$ cat src/rtl/seven_seg_scan_mux.sv
// Time-multiplexed driver for an N-digit seven-segment display.
// Hex values and decimal points are latched on load, then one digit is lit per prescaler slot, with a dark gap at the start of each slot.
module seven_seg_scan_mux #(
    parameter int NUM_DIGITS     = 4,
    parameter int REFRESH_DIV    = 100000,
    parameter int BLANK_CYCLES   = 16,
    parameter int LZ_SUPPRESS    = 0,
    parameter int SEG_ACTIVE_LOW = 1,
    parameter int SEL_ACTIVE_LOW = 1
) (
    input  logic                    clk,
    input  logic                    rst,
    input  logic                    load,
    input  logic [4*NUM_DIGITS-1:0] value_in,
    input  logic [NUM_DIGITS-1:0]   dp_in,
    input  logic                    blank,
    output logic [6:0]              seg,
    output logic                    dp,
    output logic [NUM_DIGITS-1:0]   dig_sel,
    output logic                    frame_done
);
    localparam int CW = $clog2(REFRESH_DIV);
    localparam int IW = $clog2(NUM_DIGITS);
    localparam logic [6:0]            SEG_INV = (SEG_ACTIVE_LOW != 0) ? 7'h7F : 7'h00;
    localparam logic                  DP_INV  = (SEG_ACTIVE_LOW != 0);
    localparam logic [NUM_DIGITS-1:0] SEL_INV = (SEL_ACTIVE_LOW != 0) ? {NUM_DIGITS{1'b1}} : '0;

    logic [CW-1:0]           cnt_reg;
    logic [IW-1:0]           idx_reg;
    logic [4*NUM_DIGITS-1:0] shadow_val_reg;
    logic [NUM_DIGITS-1:0]   shadow_dp_reg;
    logic [6:0]              seg_reg;
    logic                    dp_reg;
    logic [NUM_DIGITS-1:0]   sel_reg;
    logic                    frame_done_reg;

    logic [3:0]            nib [NUM_DIGITS];
    logic [NUM_DIGITS-1:0] dark;
    logic [3:0]            cur_nib;
    logic [6:0]            hex_code;
    logic [6:0]            seg_next;
    logic                  dp_next;
    logic [NUM_DIGITS-1:0] sel_next;
    logic                  cnt_last;
    logic                  idx_last;
    logic                  in_gap;

    // A digit above 0 goes dark when it and every more significant nibble are zero.
    genvar gi;
    generate
        for (gi = 0; gi < NUM_DIGITS; gi++) begin : g_digit
            assign nib[gi] = shadow_val_reg[4*gi +: 4];
            if (gi == 0) begin : g_lsd
                assign dark[gi] = 1'b0;
            end else begin : g_upper
                assign dark[gi] = (LZ_SUPPRESS != 0) && ~|shadow_val_reg[4*NUM_DIGITS-1:4*gi];
            end
        end
    endgenerate

    assign cnt_last = (cnt_reg == CW'(REFRESH_DIV - 1));
    assign idx_last = (idx_reg == IW'(NUM_DIGITS - 1));
    assign in_gap   = (32'(cnt_reg) < BLANK_CYCLES);
    assign cur_nib  = nib[idx_reg];

    always_comb begin
        hex_code = 7'h00;
        case (cur_nib)
            4'h0: hex_code = 7'h3F;
            4'h1: hex_code = 7'h06;
            4'h2: hex_code = 7'h5B;
            4'h3: hex_code = 7'h4F;
            4'h4: hex_code = 7'h66;
            4'h5: hex_code = 7'h6D;
            4'h6: hex_code = 7'h7D;
            4'h7: hex_code = 7'h07;
            4'h8: hex_code = 7'h7F;
            4'h9: hex_code = 7'h6F;
            4'hA: hex_code = 7'h77;
            4'hB: hex_code = 7'h7C;
            4'hC: hex_code = 7'h39;
            4'hD: hex_code = 7'h5E;
            4'hE: hex_code = 7'h79;
            4'hF: hex_code = 7'h71;
            default: hex_code = 7'h00;
        endcase
    end

    // Next pin levels in active-high sense, then folded to board polarity.
    always_comb begin
        seg_next = hex_code;
        if (in_gap || blank || dark[idx_reg]) begin
            seg_next = 7'h00;
        end
        dp_next  = ~(in_gap | blank) & shadow_dp_reg[idx_reg];
        sel_next = in_gap ? '0 : (NUM_DIGITS'(1) << idx_reg);
        seg_next = seg_next ^ SEG_INV;
        dp_next  = dp_next ^ DP_INV;
        sel_next = sel_next ^ SEL_INV;
    end

    always_ff @(posedge clk) begin
        if (rst) begin
            cnt_reg        <= '0;
            idx_reg        <= '0;
            shadow_val_reg <= '0;
            shadow_dp_reg  <= '0;
            seg_reg        <= SEG_INV;
            dp_reg         <= DP_INV;
            sel_reg        <= SEL_INV;
            frame_done_reg <= 1'b0;
        end else begin
            if (cnt_last) begin
                cnt_reg <= '0;
                idx_reg <= idx_last ? '0 : idx_reg + 1'b1;
            end else begin
                cnt_reg <= cnt_reg + 1'b1;
            end
            if (load) begin
                shadow_val_reg <= value_in;
                shadow_dp_reg  <= dp_in;
            end
            seg_reg        <= seg_next;
            dp_reg         <= dp_next;
            sel_reg        <= sel_next;
            frame_done_reg <= cnt_last && idx_last;
        end
    end

    assign seg        = seg_reg;
    assign dp         = dp_reg;
    assign dig_sel    = sel_reg;
    assign frame_done = frame_done_reg;

endmodule

$ cat config.mk
export PLATFORM = asap7
export DESIGN_NAME = seven_seg_scan_mux
export DESIGN_NICKNAME = d
export VERILOG_FILES = /design/src/rtl/seven_seg_scan_mux.sv
export SDC_FILE = /design/constraint.sdc
export NUM_CORES = 1
export LEC_CHECK = 0
export BUFFER_PORTS_ARGS = -buffer_cell BUFx2_ASAP7_75t_R
export CAP_MARGIN = 20
export CORE_ASPECT_RATIO = 1.75
export CORE_MARGIN = 2
export CORE_UTILIZATION = 30
export CORNER = TC
export CTS_CLUSTER_DIAMETER = 50
export CTS_CLUSTER_SIZE = 10
export DETAILED_ROUTE_END_ITERATION = 6
export GPL_TIMING_DRIVEN = 0
export PLACE_DENSITY = 0.56
export SLEW_MARGIN = 10
export SYNTH_ARGS = -nofsm -noshare
export SYNTH_HDL_FRONTEND = slang
export SYNTH_SLANG_ARGS = --single-unit
$ cat constraint.sdc
# times in ps, capacitances in fF
create_clock -name clk -period 410 [get_ports clk]
set_input_delay 41 -clock clk [delete_from_list [all_inputs] [get_ports clk]]
set_output_delay 41 -clock clk [all_outputs]
set_load 1 [all_outputs]
==> reports/qor.yml, run 1 <==
cp_max_fo: 8
async_flop_share_pct: 0
timing.rr.end: "cnt_reg[15]"
synth_warnings: 1
root_buffer: "BUFx4"
hp-class: "input port to register"
max_slew_margin_pct: 80.29
tightest_slew_ps: 63.07
antenna_cells: 0
largest_register_ffs: 17
dp_hpwl_um: 572
grt_overflow: 0
setup_tns_ps: 0
rr_startpoint: "cnt_reg[0]"
reg2reg_depth: 7
gp_congestion: 0.5178
min-delay-start: "rst"
crit_chain: "OR5x1 -> BUFx3 -> OR5x1 -> BUFx3 -> OR4x1 -> XOR2x2 -> AND2x4"
max_stage_delay_ps: 71
die-area_um2: 231.3
fin_nets: 329
rsz0062_at_grt: "false"
grtUsageTotal_pct: 3.776
syn_to_final_growth_pct: 17.26
drt_iter0_markers: 75
setup_ws_ps: 69.86
dp_cells: 404
gr-max-usage-layer: "M3"
ff2ff_setup_slack_ps: 70
vias_per_cell: 5.849
wire_per_inst_um: 1.706
crit_required_ps: 460
hold_depth: 3
start_util_pct: 31.02
drt_pass1_iterations: 2
syn_area_per_cell_um2: 0.1409
post-cts-setup-buffers: 0
synth.net_count: 286
cp_slowest_cell: "DFFHQNx1"
hold_path_end: "frame_done"
grt_max_degree: 16
power_density_nw_per_um2: 6063
setup-violations-final: 0
critical_path_class: "register to register"
m3_usage_pct: 8.246
portBuffers: 36
totalWireLength_um: 701
htree_levels: 2
cts-buffers-inserted: 5
grt_first_pass_wirelength_um: 1120
synth_cell_types: 29
synth_cells: 262
insertion_delay_ps: 60
drv_cap: 0
synth_area_um2: 36.92
slew_violations: 0
via_count: 2404
final_cells: 411
rows: 53
seq_area_frac_synth_pct: 41.07
ir_worst_vdd_mv: 1.347
ios: 37
clock_path_buffers: 2
ys_seq_elements: 52
cts.clk_slew.worst_paths_ps: 30
fin_crit_ps: 340.1
hold_buffers: 0
outcome: "finished, final reports clean"
finalHoldViolations: 0
fin_crit_sh_pct: 82.96
start_kind: "register"
place_ws_ps: 74.27
m2_usage_pct: 6.595
final_layout_size_suffix_gt1_share_pct: 41.31
finClkSkew_ps: 4.348
critical_path_arrival_ps: 390
clock_sinks: 52
die_h_um: 18.67
ant_nets: 0
cts_resized: 0
fmax_mhz: 2940
core_area_um2: 119.0
cp-end-kind: "register"
grtUsagem4_pct: 1.604
die_x_um: 12.39
cts_tree: "built"
first_global_vias: 2299
synth_flop_cell: "DFFHQNx1"
cellLeakagePower_nw: 35.94
drc: 0
cells in the mapped netlist, types with 3 or more instances:
cell / n / area [um2]
BUFx2: 13 / 0.9477
AO211x2: 10 / 2.333
INVx1: 19 / 0.8311
AO21x1: 5 / 0.4374
OR4x1: 6 / 0.6124
AND2x2: 15 / 1.312
OR3x1: 14 / 1.225
XOR2x2: 4 / 0.6415
AND3x1: 19 / 1.662
DFFHQNx1: 52 / 15.16
NAND2x1: 35 / 3.062
OR5x1: 3 / 0.3499
AOI211x1: 8 / 1.400
AND4x1: 4 / 0.4082
OAI21x1: 8 / 0.9331
OR2x2: 4 / 0.3499
OA211x2: 28 / 3.266
final cells by class:
cell class                 instances  area [um2]
buffer                            15       1.123
clock buffer                       5      0.5103
clock inverter                     2      0.1458
fill                             598       75.71
inverter                          20      0.8894
multi-input combinational        175       19.74
sequential                        52       15.16
tap                              106       3.091
timing repair buffer              36       2.624
worst max path at each step:
stage          startpoint           to  slack, ps  cells after the start
3_3_place_gp   cnt_reg[0]  cnt_reg[15]         75                      7
5_1_grt        cnt_reg[0]  cnt_reg[15]         63                      7
6_report       cnt_reg[0]  cnt_reg[15]         70                      7
2_1_floorplan  cnt_reg[0]  cnt_reg[15]         86                      7
4_1_cts        cnt_reg[0]  cnt_reg[15]         71                      7
3_5_place_dp   cnt_reg[0]  cnt_reg[15]         74                      7
layer usage:
| metal | routed length [um] | part of all wire, % | vias to the layer above |
|---|---|---|---|
| M7 | 0 | 0 | - |
| M6 | 0 | 0 | 0 |
| M5 | 37 | 5.3 | 0 |
| M4 | 50 | 7.1 | 27 |
| M3 | 377 | 54 | 78 |
| M2 | 235 | 34 | 1278 |
| M1 | - | - | 1021 |
kinds of logic after synthesis:
group	synth area share [%]
DFF	41.07
buffers and inverters	5.450
xor gates and xnor gates	2.607
and+or+nand+nor	25.43
AOI/OAI and AO/OA	25.43
cells in the final DEF (no fill, tap or decap), types with 6 or more instances in the layout:
| cell type | count |
|---|---|
| DFFHQNx1 | 52 |
| BUFx2 | 49 |
| NAND2x1 | 35 |
| OA211x2 | 28 |
| INVx1 | 19 |
| AND3x1 | 19 |
| AND2x2 | 15 |
| OR3x1 | 14 |
| AO211x2 | 10 |
| OAI21x1 | 8 |
| AOI211x1 | 8 |
| OR4x1 | 6 |
critical path: cells and delay by family, from the launching register on:
family,cells,cell delay (ps)
XOR/XNOR,1,41
buffers and inverters,2,53
AND/OR/NAND/NOR,4,164
flip-flops,1,71
power by group:
| part | internal, mW | total (mW) | leakage (nW) | switching (mW) |
|---|---|---|---|---|
| clock network | 0.0244 | 0.0722 | 0.750 | 0.0478 |
| logic | 0.0176 | 0.0320 | 23.7 | 0.0143 |
| registers | 0.154 | 0.158 | 11.5 | 0.00449 |
stage by stage:
| stage | hold slack, ps | instance area (um2) | power, mW | utilization (%) |
|---|---|---|---|---|
| final | 5.753 | 43.29 | 0.2624 | 36.38 |
| after global routing | 4.070 | 43.29 | 0.2702 | 36.38 |
| after CTS | 4.520 | 43.29 | 0.2643 | 36.38 |
| after detailed placement | 69.25 | 42.63 | 0.1968 | 35.82 |
| after global placement | 68.28 | 42.63 | 0.1965 | 35.82 |
| after floorplan | 49.31 | 36.92 | 0.1898 | - |
Note: power is estimated with default switching activity, not from simulation.
==> run 2, diff against run 1 <==
ABC_AREA = 1   (was default)
clock period = 320 ps   (was 410 ps; I/O delays follow)
==> reports/qor.yml, run 2 <==
grtUsageTotal_pct: 3.986
first_global_vias: 2812
ir_worst_vdd_mv: 2.406
synth_flop_cell: "DFFHQNx1"
start_util_pct: 30.69
die_x_um: 12.93
largest_register_ffs: 17
finalHoldViolations: 0
vias_per_cell: 5.369
synth_cells: 326
htree_levels: 2
via_count: 2706
synth.net_count: 350
outcome: "finished, final reports clean"
cts-buffers-inserted: 5
ant_nets: 0
fin_crit_sh_pct: 87.61
grt_first_pass_wirelength_um: 1313
slew_violations: 0
drt_pass1_iterations: 4
tightest_slew_ps: 78.95
totalWireLength_um: 792
start_kind: "register"
layout_common_cells: "BUFx2 (62), DFFHQNx1 (52), NOR2x1 (47), INVx1 (44), NAND2x1 (31)"
root_buffer: "BUFx4"
rsz0062_at_grt: "false"
synth.most_common_cell: "DFFHQNx1"
max_stage_delay_ps: 64
max_slew_margin_pct: 75.33
wire_per_inst_um: 1.571
yosys.area.top_type: "DFFHQNx1"
setup-violations-final: 0
syn_to_final_growth_pct: 20.63
place_ws_ps: 38.74
setup_tns_ps: 0
power_mw: 0.3930
utilization_pct: 37.02
gp_congestion: 0.5233
cp_slowest_cell: "DFFHQNx1"
insertion_delay_ps: 61
grt_overflow: 0
synth_area_leaders: "DFFHQNx1 (36%), NOR2x1 (9.8%), OAI21x1 (6.7%), NAND2x1 (6.5%), OA21x2 (6.3%)"
ios: 37
power_density_nw_per_um2: 7789
core_area_um2: 136.3
seq_area_frac_synth_pct: 36.25
die-area_um2: 253.6
grt_max_degree: 17
dp_hpwl_um: 665.7
fin_crit_ps: 280.4
synth_cell_types: 31
antenna_cells: 0
crit_chain: "BUFx12f -> INVx6 -> BUFx12f -> NOR2x1 -> OAI21x1 -> NAND2x2 -> NAND2x1 -> AND2x2 -> OAI21x1 -> NAND2x2"
syn_area_per_cell_um2: 0.1283
synth_warnings: 1
synthTopCellsByCount: "DFFHQNx1 (52), NOR2x1 (47), INVx1 (44)"
fmax_mhz: 3567
crit_required_ps: 368
drc: 0
cts_tree: "built"
critical_path_class: "register to register"
setup_ws_ps: 39.64
mostFrequentLayoutCell: "BUFx2"
design_area_um2: 50.46
rows: 57
dp_cells: 476
cts_resized: 0
critical_path_arrival_ps: 328
hp-class: "input port to register"
cellLeakagePower_nw: 44.45
hold_ws_ps: 1.764
synth_top_area_share_pct: 36.25
die_h_um: 19.62
cts.clk_slew.worst_paths_ps: 29
cp-end-kind: "register"
synth_area_um2: 41.83
final_cells: 504
cp_max_fo: 10
fin_nets: 413
clock_path_buffers: 2
final_layout_size_suffix_gt1_share_pct: 36.41
post_dp_cell_area_um2: 47.78
drv_cap: 0
drt_iter0_markers: 46
async_flop_share_pct: 0
clock_sinks: 52
finClkSkew_ps: 5.095
portBuffers: 36
ys_seq_elements: 52
run 2: cell types whose count changed after synthesis, sizes merged, moves of 6 or more:
cell and delta:
NOR2 +51, OR4 -6, OR3 -13, OAI21 +16, AND3 -7, AO211 -10, NOR3 +8, OA21 +25
OA211 -20, AND2 -8, AOI21 +12, AOI211 -8, INV +28
run 2: power breakdown:
part	switching, mW	internal [mW]
logic	0.0280	0.0254
registers	0.00430	0.197
clock network	0.0650	0.0739
run 2: cells by family (layout without fill, tap and decap cells):
group	Yosys count	in the layout	share of synthesized area, %
simple gates	129	129	31.16
xor+xnor	7	7	2.684
buf+inv	59	123	9.237
flops	52	52	36.25
compound gates	79	79	20.67
run 2: metal layers:
| layer | GRT usage [%] | wire length [um] |
|---|---|---|
| M5 | 1.551 | 37 |
| M7 | 0 | 0 |
| M2 | 6.878 | 259 |
| M6 | 0 | 0 |
| M3 | 9.516 | 460 |
| M4 | 1.105 | 35 |
run 2: critical path, delay by kind of cell, from the launching register on:
| family | cells | cell delay [ps] |
|---|---|---|
| AND/OR/NAND/NOR | 5 | 106 |
| flip-flops | 1 | 64 |
| buffers and inverters | 3 | 56 |
| AO/OA/AOI/OAI | 2 | 35 |
run 2: timing repair:
action / CTS / global route
setup buffers: 0 / 0
hold buffers: 20 / 0
hold endpoints to repair: 21 / 0
run 2: cell type report:
cell class / count / area [um2]
clock inverter: 1 / 0.07290
fill: 690 / 85.83
clock buffer: 7 / 1.152
sequential: 52 / 15.16
multi-input combinational: 215 / 22.80
inverter: 48 / 2.289
tap: 114 / 3.324
buffer: 11 / 1.575
timing repair buffer: 56 / 4.082
run 2: path summary, 6_finish.rpt:
| path | end | start | cells after the start | slack [ps] |
|---|---|---|---|---|
| worst max-delay path | seg[1] | idx_reg[0] | 10 | 40 |
| worst min-delay path | idx_reg[1] | rst | 3 | 2 |
| worst max register to register | seg[1] | idx_reg[0] | 10 | 40 |
| worst min register to register | dp | shadow_dp_reg[2] | 3 | 74 |
==> run 3, diff against run 2 <==
ABC_AREA = default   (was 1)
==> reports/qor.yml, run 3 (synthesis gave the netlist of run 1 again) <==
finClkSkew_ps: 4.739
cp_max_fo: 4
tightest_slew_ps: 65.58
drv_cap: 0
clock_path_buffers: 2
outcome: "finished, final reports clean"
max_slew_margin_pct: 79.51
fin_crit_sh_pct: 96.79
seqPwrFrac_pct: 56.7
wire_per_inst_um: 1.605
cts_tree: "built"
ant_nets: 0
fin_nets: 358
p_comb_share_pct: 13.2
vias_per_cell: 5.678
ir_worst_vdd_mv: 2.385
portBuffers: 36
setup-violations-final: 0
antenna_cells: 0
syn_to_final_growth_pct: 23.89
intPower_mw: 0.2698
critical_path_arrival_ps: 362
grt_first_pass_wirelength_um: 1140
via_count: 2504
insertion_delay_ps: 60
die_x_um: 12.39
drt_iter0_markers: 58
mostFrequentLayoutCell: "BUFx2"
clock_sinks: 52
clockPowerShare_pct: 30.1
fmax_mhz: 3229
drt_pass1_iterations: 4
grt_max_degree: 16
crit_required_ps: 373
cp-end-kind: "register"
rows: 53
hold_ws_ps: 11.95
cts.clk_slew.worst_paths_ps: 30
totalWireLength_um: 708
hp-class: "input port to register"
layout_common_cells: "BUFx2 (70), DFFHQNx1 (52), NAND2x1 (35), OA211x2 (28)"
cellLeakagePower_nw: 39.22
cts-buffers-inserted: 5
grt_overflow: 0
max_stage_delay_ps: 58
start_kind: "register"
utilization_pct: 38.43
power_density_nw_per_um2: 7795
crit_chain: "OR5x1 -> BUFx3 -> OR5x1 -> BUFx3 -> OR4x1 -> XOR2x2 -> AND2x4"
critical_path_class: "register to register"
netSwitchingFraction_pct: 24.33
setup_tns_ps: 0
drc: 0
core_area_um2: 119.0
dp_hpwl_um: 567
root_buffer: "BUFx4"
gp_congestion: 0.5157
start_util_pct: 31.02
final_layout_size_suffix_gt1_share_pct: 46.57
place_ws_ps: -16.07
fin_crit_ps: 309.7
first_global_vias: 2402
die_h_um: 18.67
power_mw: 0.3565
finalHoldViolations: 0
ios: 37
rsz0062_at_grt: "false"
grtUsageTotal_pct: 3.814
htree_levels: 2
p_switching_mw: 0.08674
setup_ws_ps: 10.27
slew_violations: 0
die-area_um2: 231.3
cp_slowest_cell: "DFFHQNx1"
largest_register_ffs: 17
[run 3: cell count changes in the layout (fill, tap and decap cells not counted), moves of 8 or more]
cell	before	now
BUFx3	0	11
AO211x2	0	10
OA211x2	8	28
INVx1	44	19
AOI211x1	0	8
OAI21x1	24	8
AND2x2	7	15
NOR2x1	47	0
BUFx2	62	70
OA21x2	26	1
NOR3x1	8	0
AOI21x1	13	1
OR3x1	1	14
[run 3: worst max-delay path, delay by kind of cell, from the launching register on]
| family | cells | cell delay [ps] |
|---|---|---|
| XOR/XNOR | 1 | 41 |
| flip-flops | 1 | 58 |
| buffers and inverters | 2 | 41 |
| AND/OR/NAND/NOR | 4 | 162 |
[run 3: path summary, 6_finish.rpt]
path	cells after the start	startpoint	slack (ps)	endpoint
min	4	rst	12	frame_done
min reg2reg	2	cnt_reg[8]	69	cnt_reg[8]
max reg2reg	7	cnt_reg[4]	10	cnt_reg[15]
max	7	cnt_reg[4]	10	cnt_reg[15]
[run 3: power groups by stage]
stage,logic [mW],registers [mW],clock network (mW)
2_1_floorplan,0.0329,0.210,0
5_1_grt,0.0496,0.203,0.114
6_report,0.0471,0.202,0.107
3_3_place_gp,0.0407,0.211,0
3_5_place_dp,0.0410,0.211,0
4_1_cts,0.0457,0.202,0.109
[run 3: layout make-up]
class | count | area, um2
Tap cell | 106 | 3.091
Sequential cell | 52 | 15.16
Inverter | 20 | 0.8894
Buffer | 15 | 1.137
Timing Repair Buffer | 65 | 4.855
Clock inverter | 1 | 0.07290
Fill cell | 599 | 73.26
Multi-Input combinational cell | 175 | 19.74
Clock buffer | 7 | 0.7873
[run 3: stage by stage]
| stage | cells | cell area, um2 |
|---|---|---|
| finish | 441 | 45.74 |
| global route | 441 | 45.74 |
| CTS | 432 | 45.07 |
| detailed placement | 404 | 42.63 |
| global placement | 404 | 42.63 |
| floorplan | 262 | 36.92 |
[run 3: repair_timing]
| action | in CTS | in global routing |
|---|---|---|
| endpoints found under the setup margin | 3 | 2 |
| endpoints found under the hold margin | 13 | 8 |
| hold buffers | 13 | 8 |
| setup buffers | 7 | 1 |
| gates resized for setup | 1 | 0 |
| pin swaps | 2 | 4 |
[run 3: layer usage]
metal	vias to the layer above	wire length, um	track usage (%)
M1	1080	-	-
M2	1329	258	6.872
M3	77	382	8.582
M4	18	39	1.220
M5	0	27	1.738
M6	0	0	0
M7	-	0	0
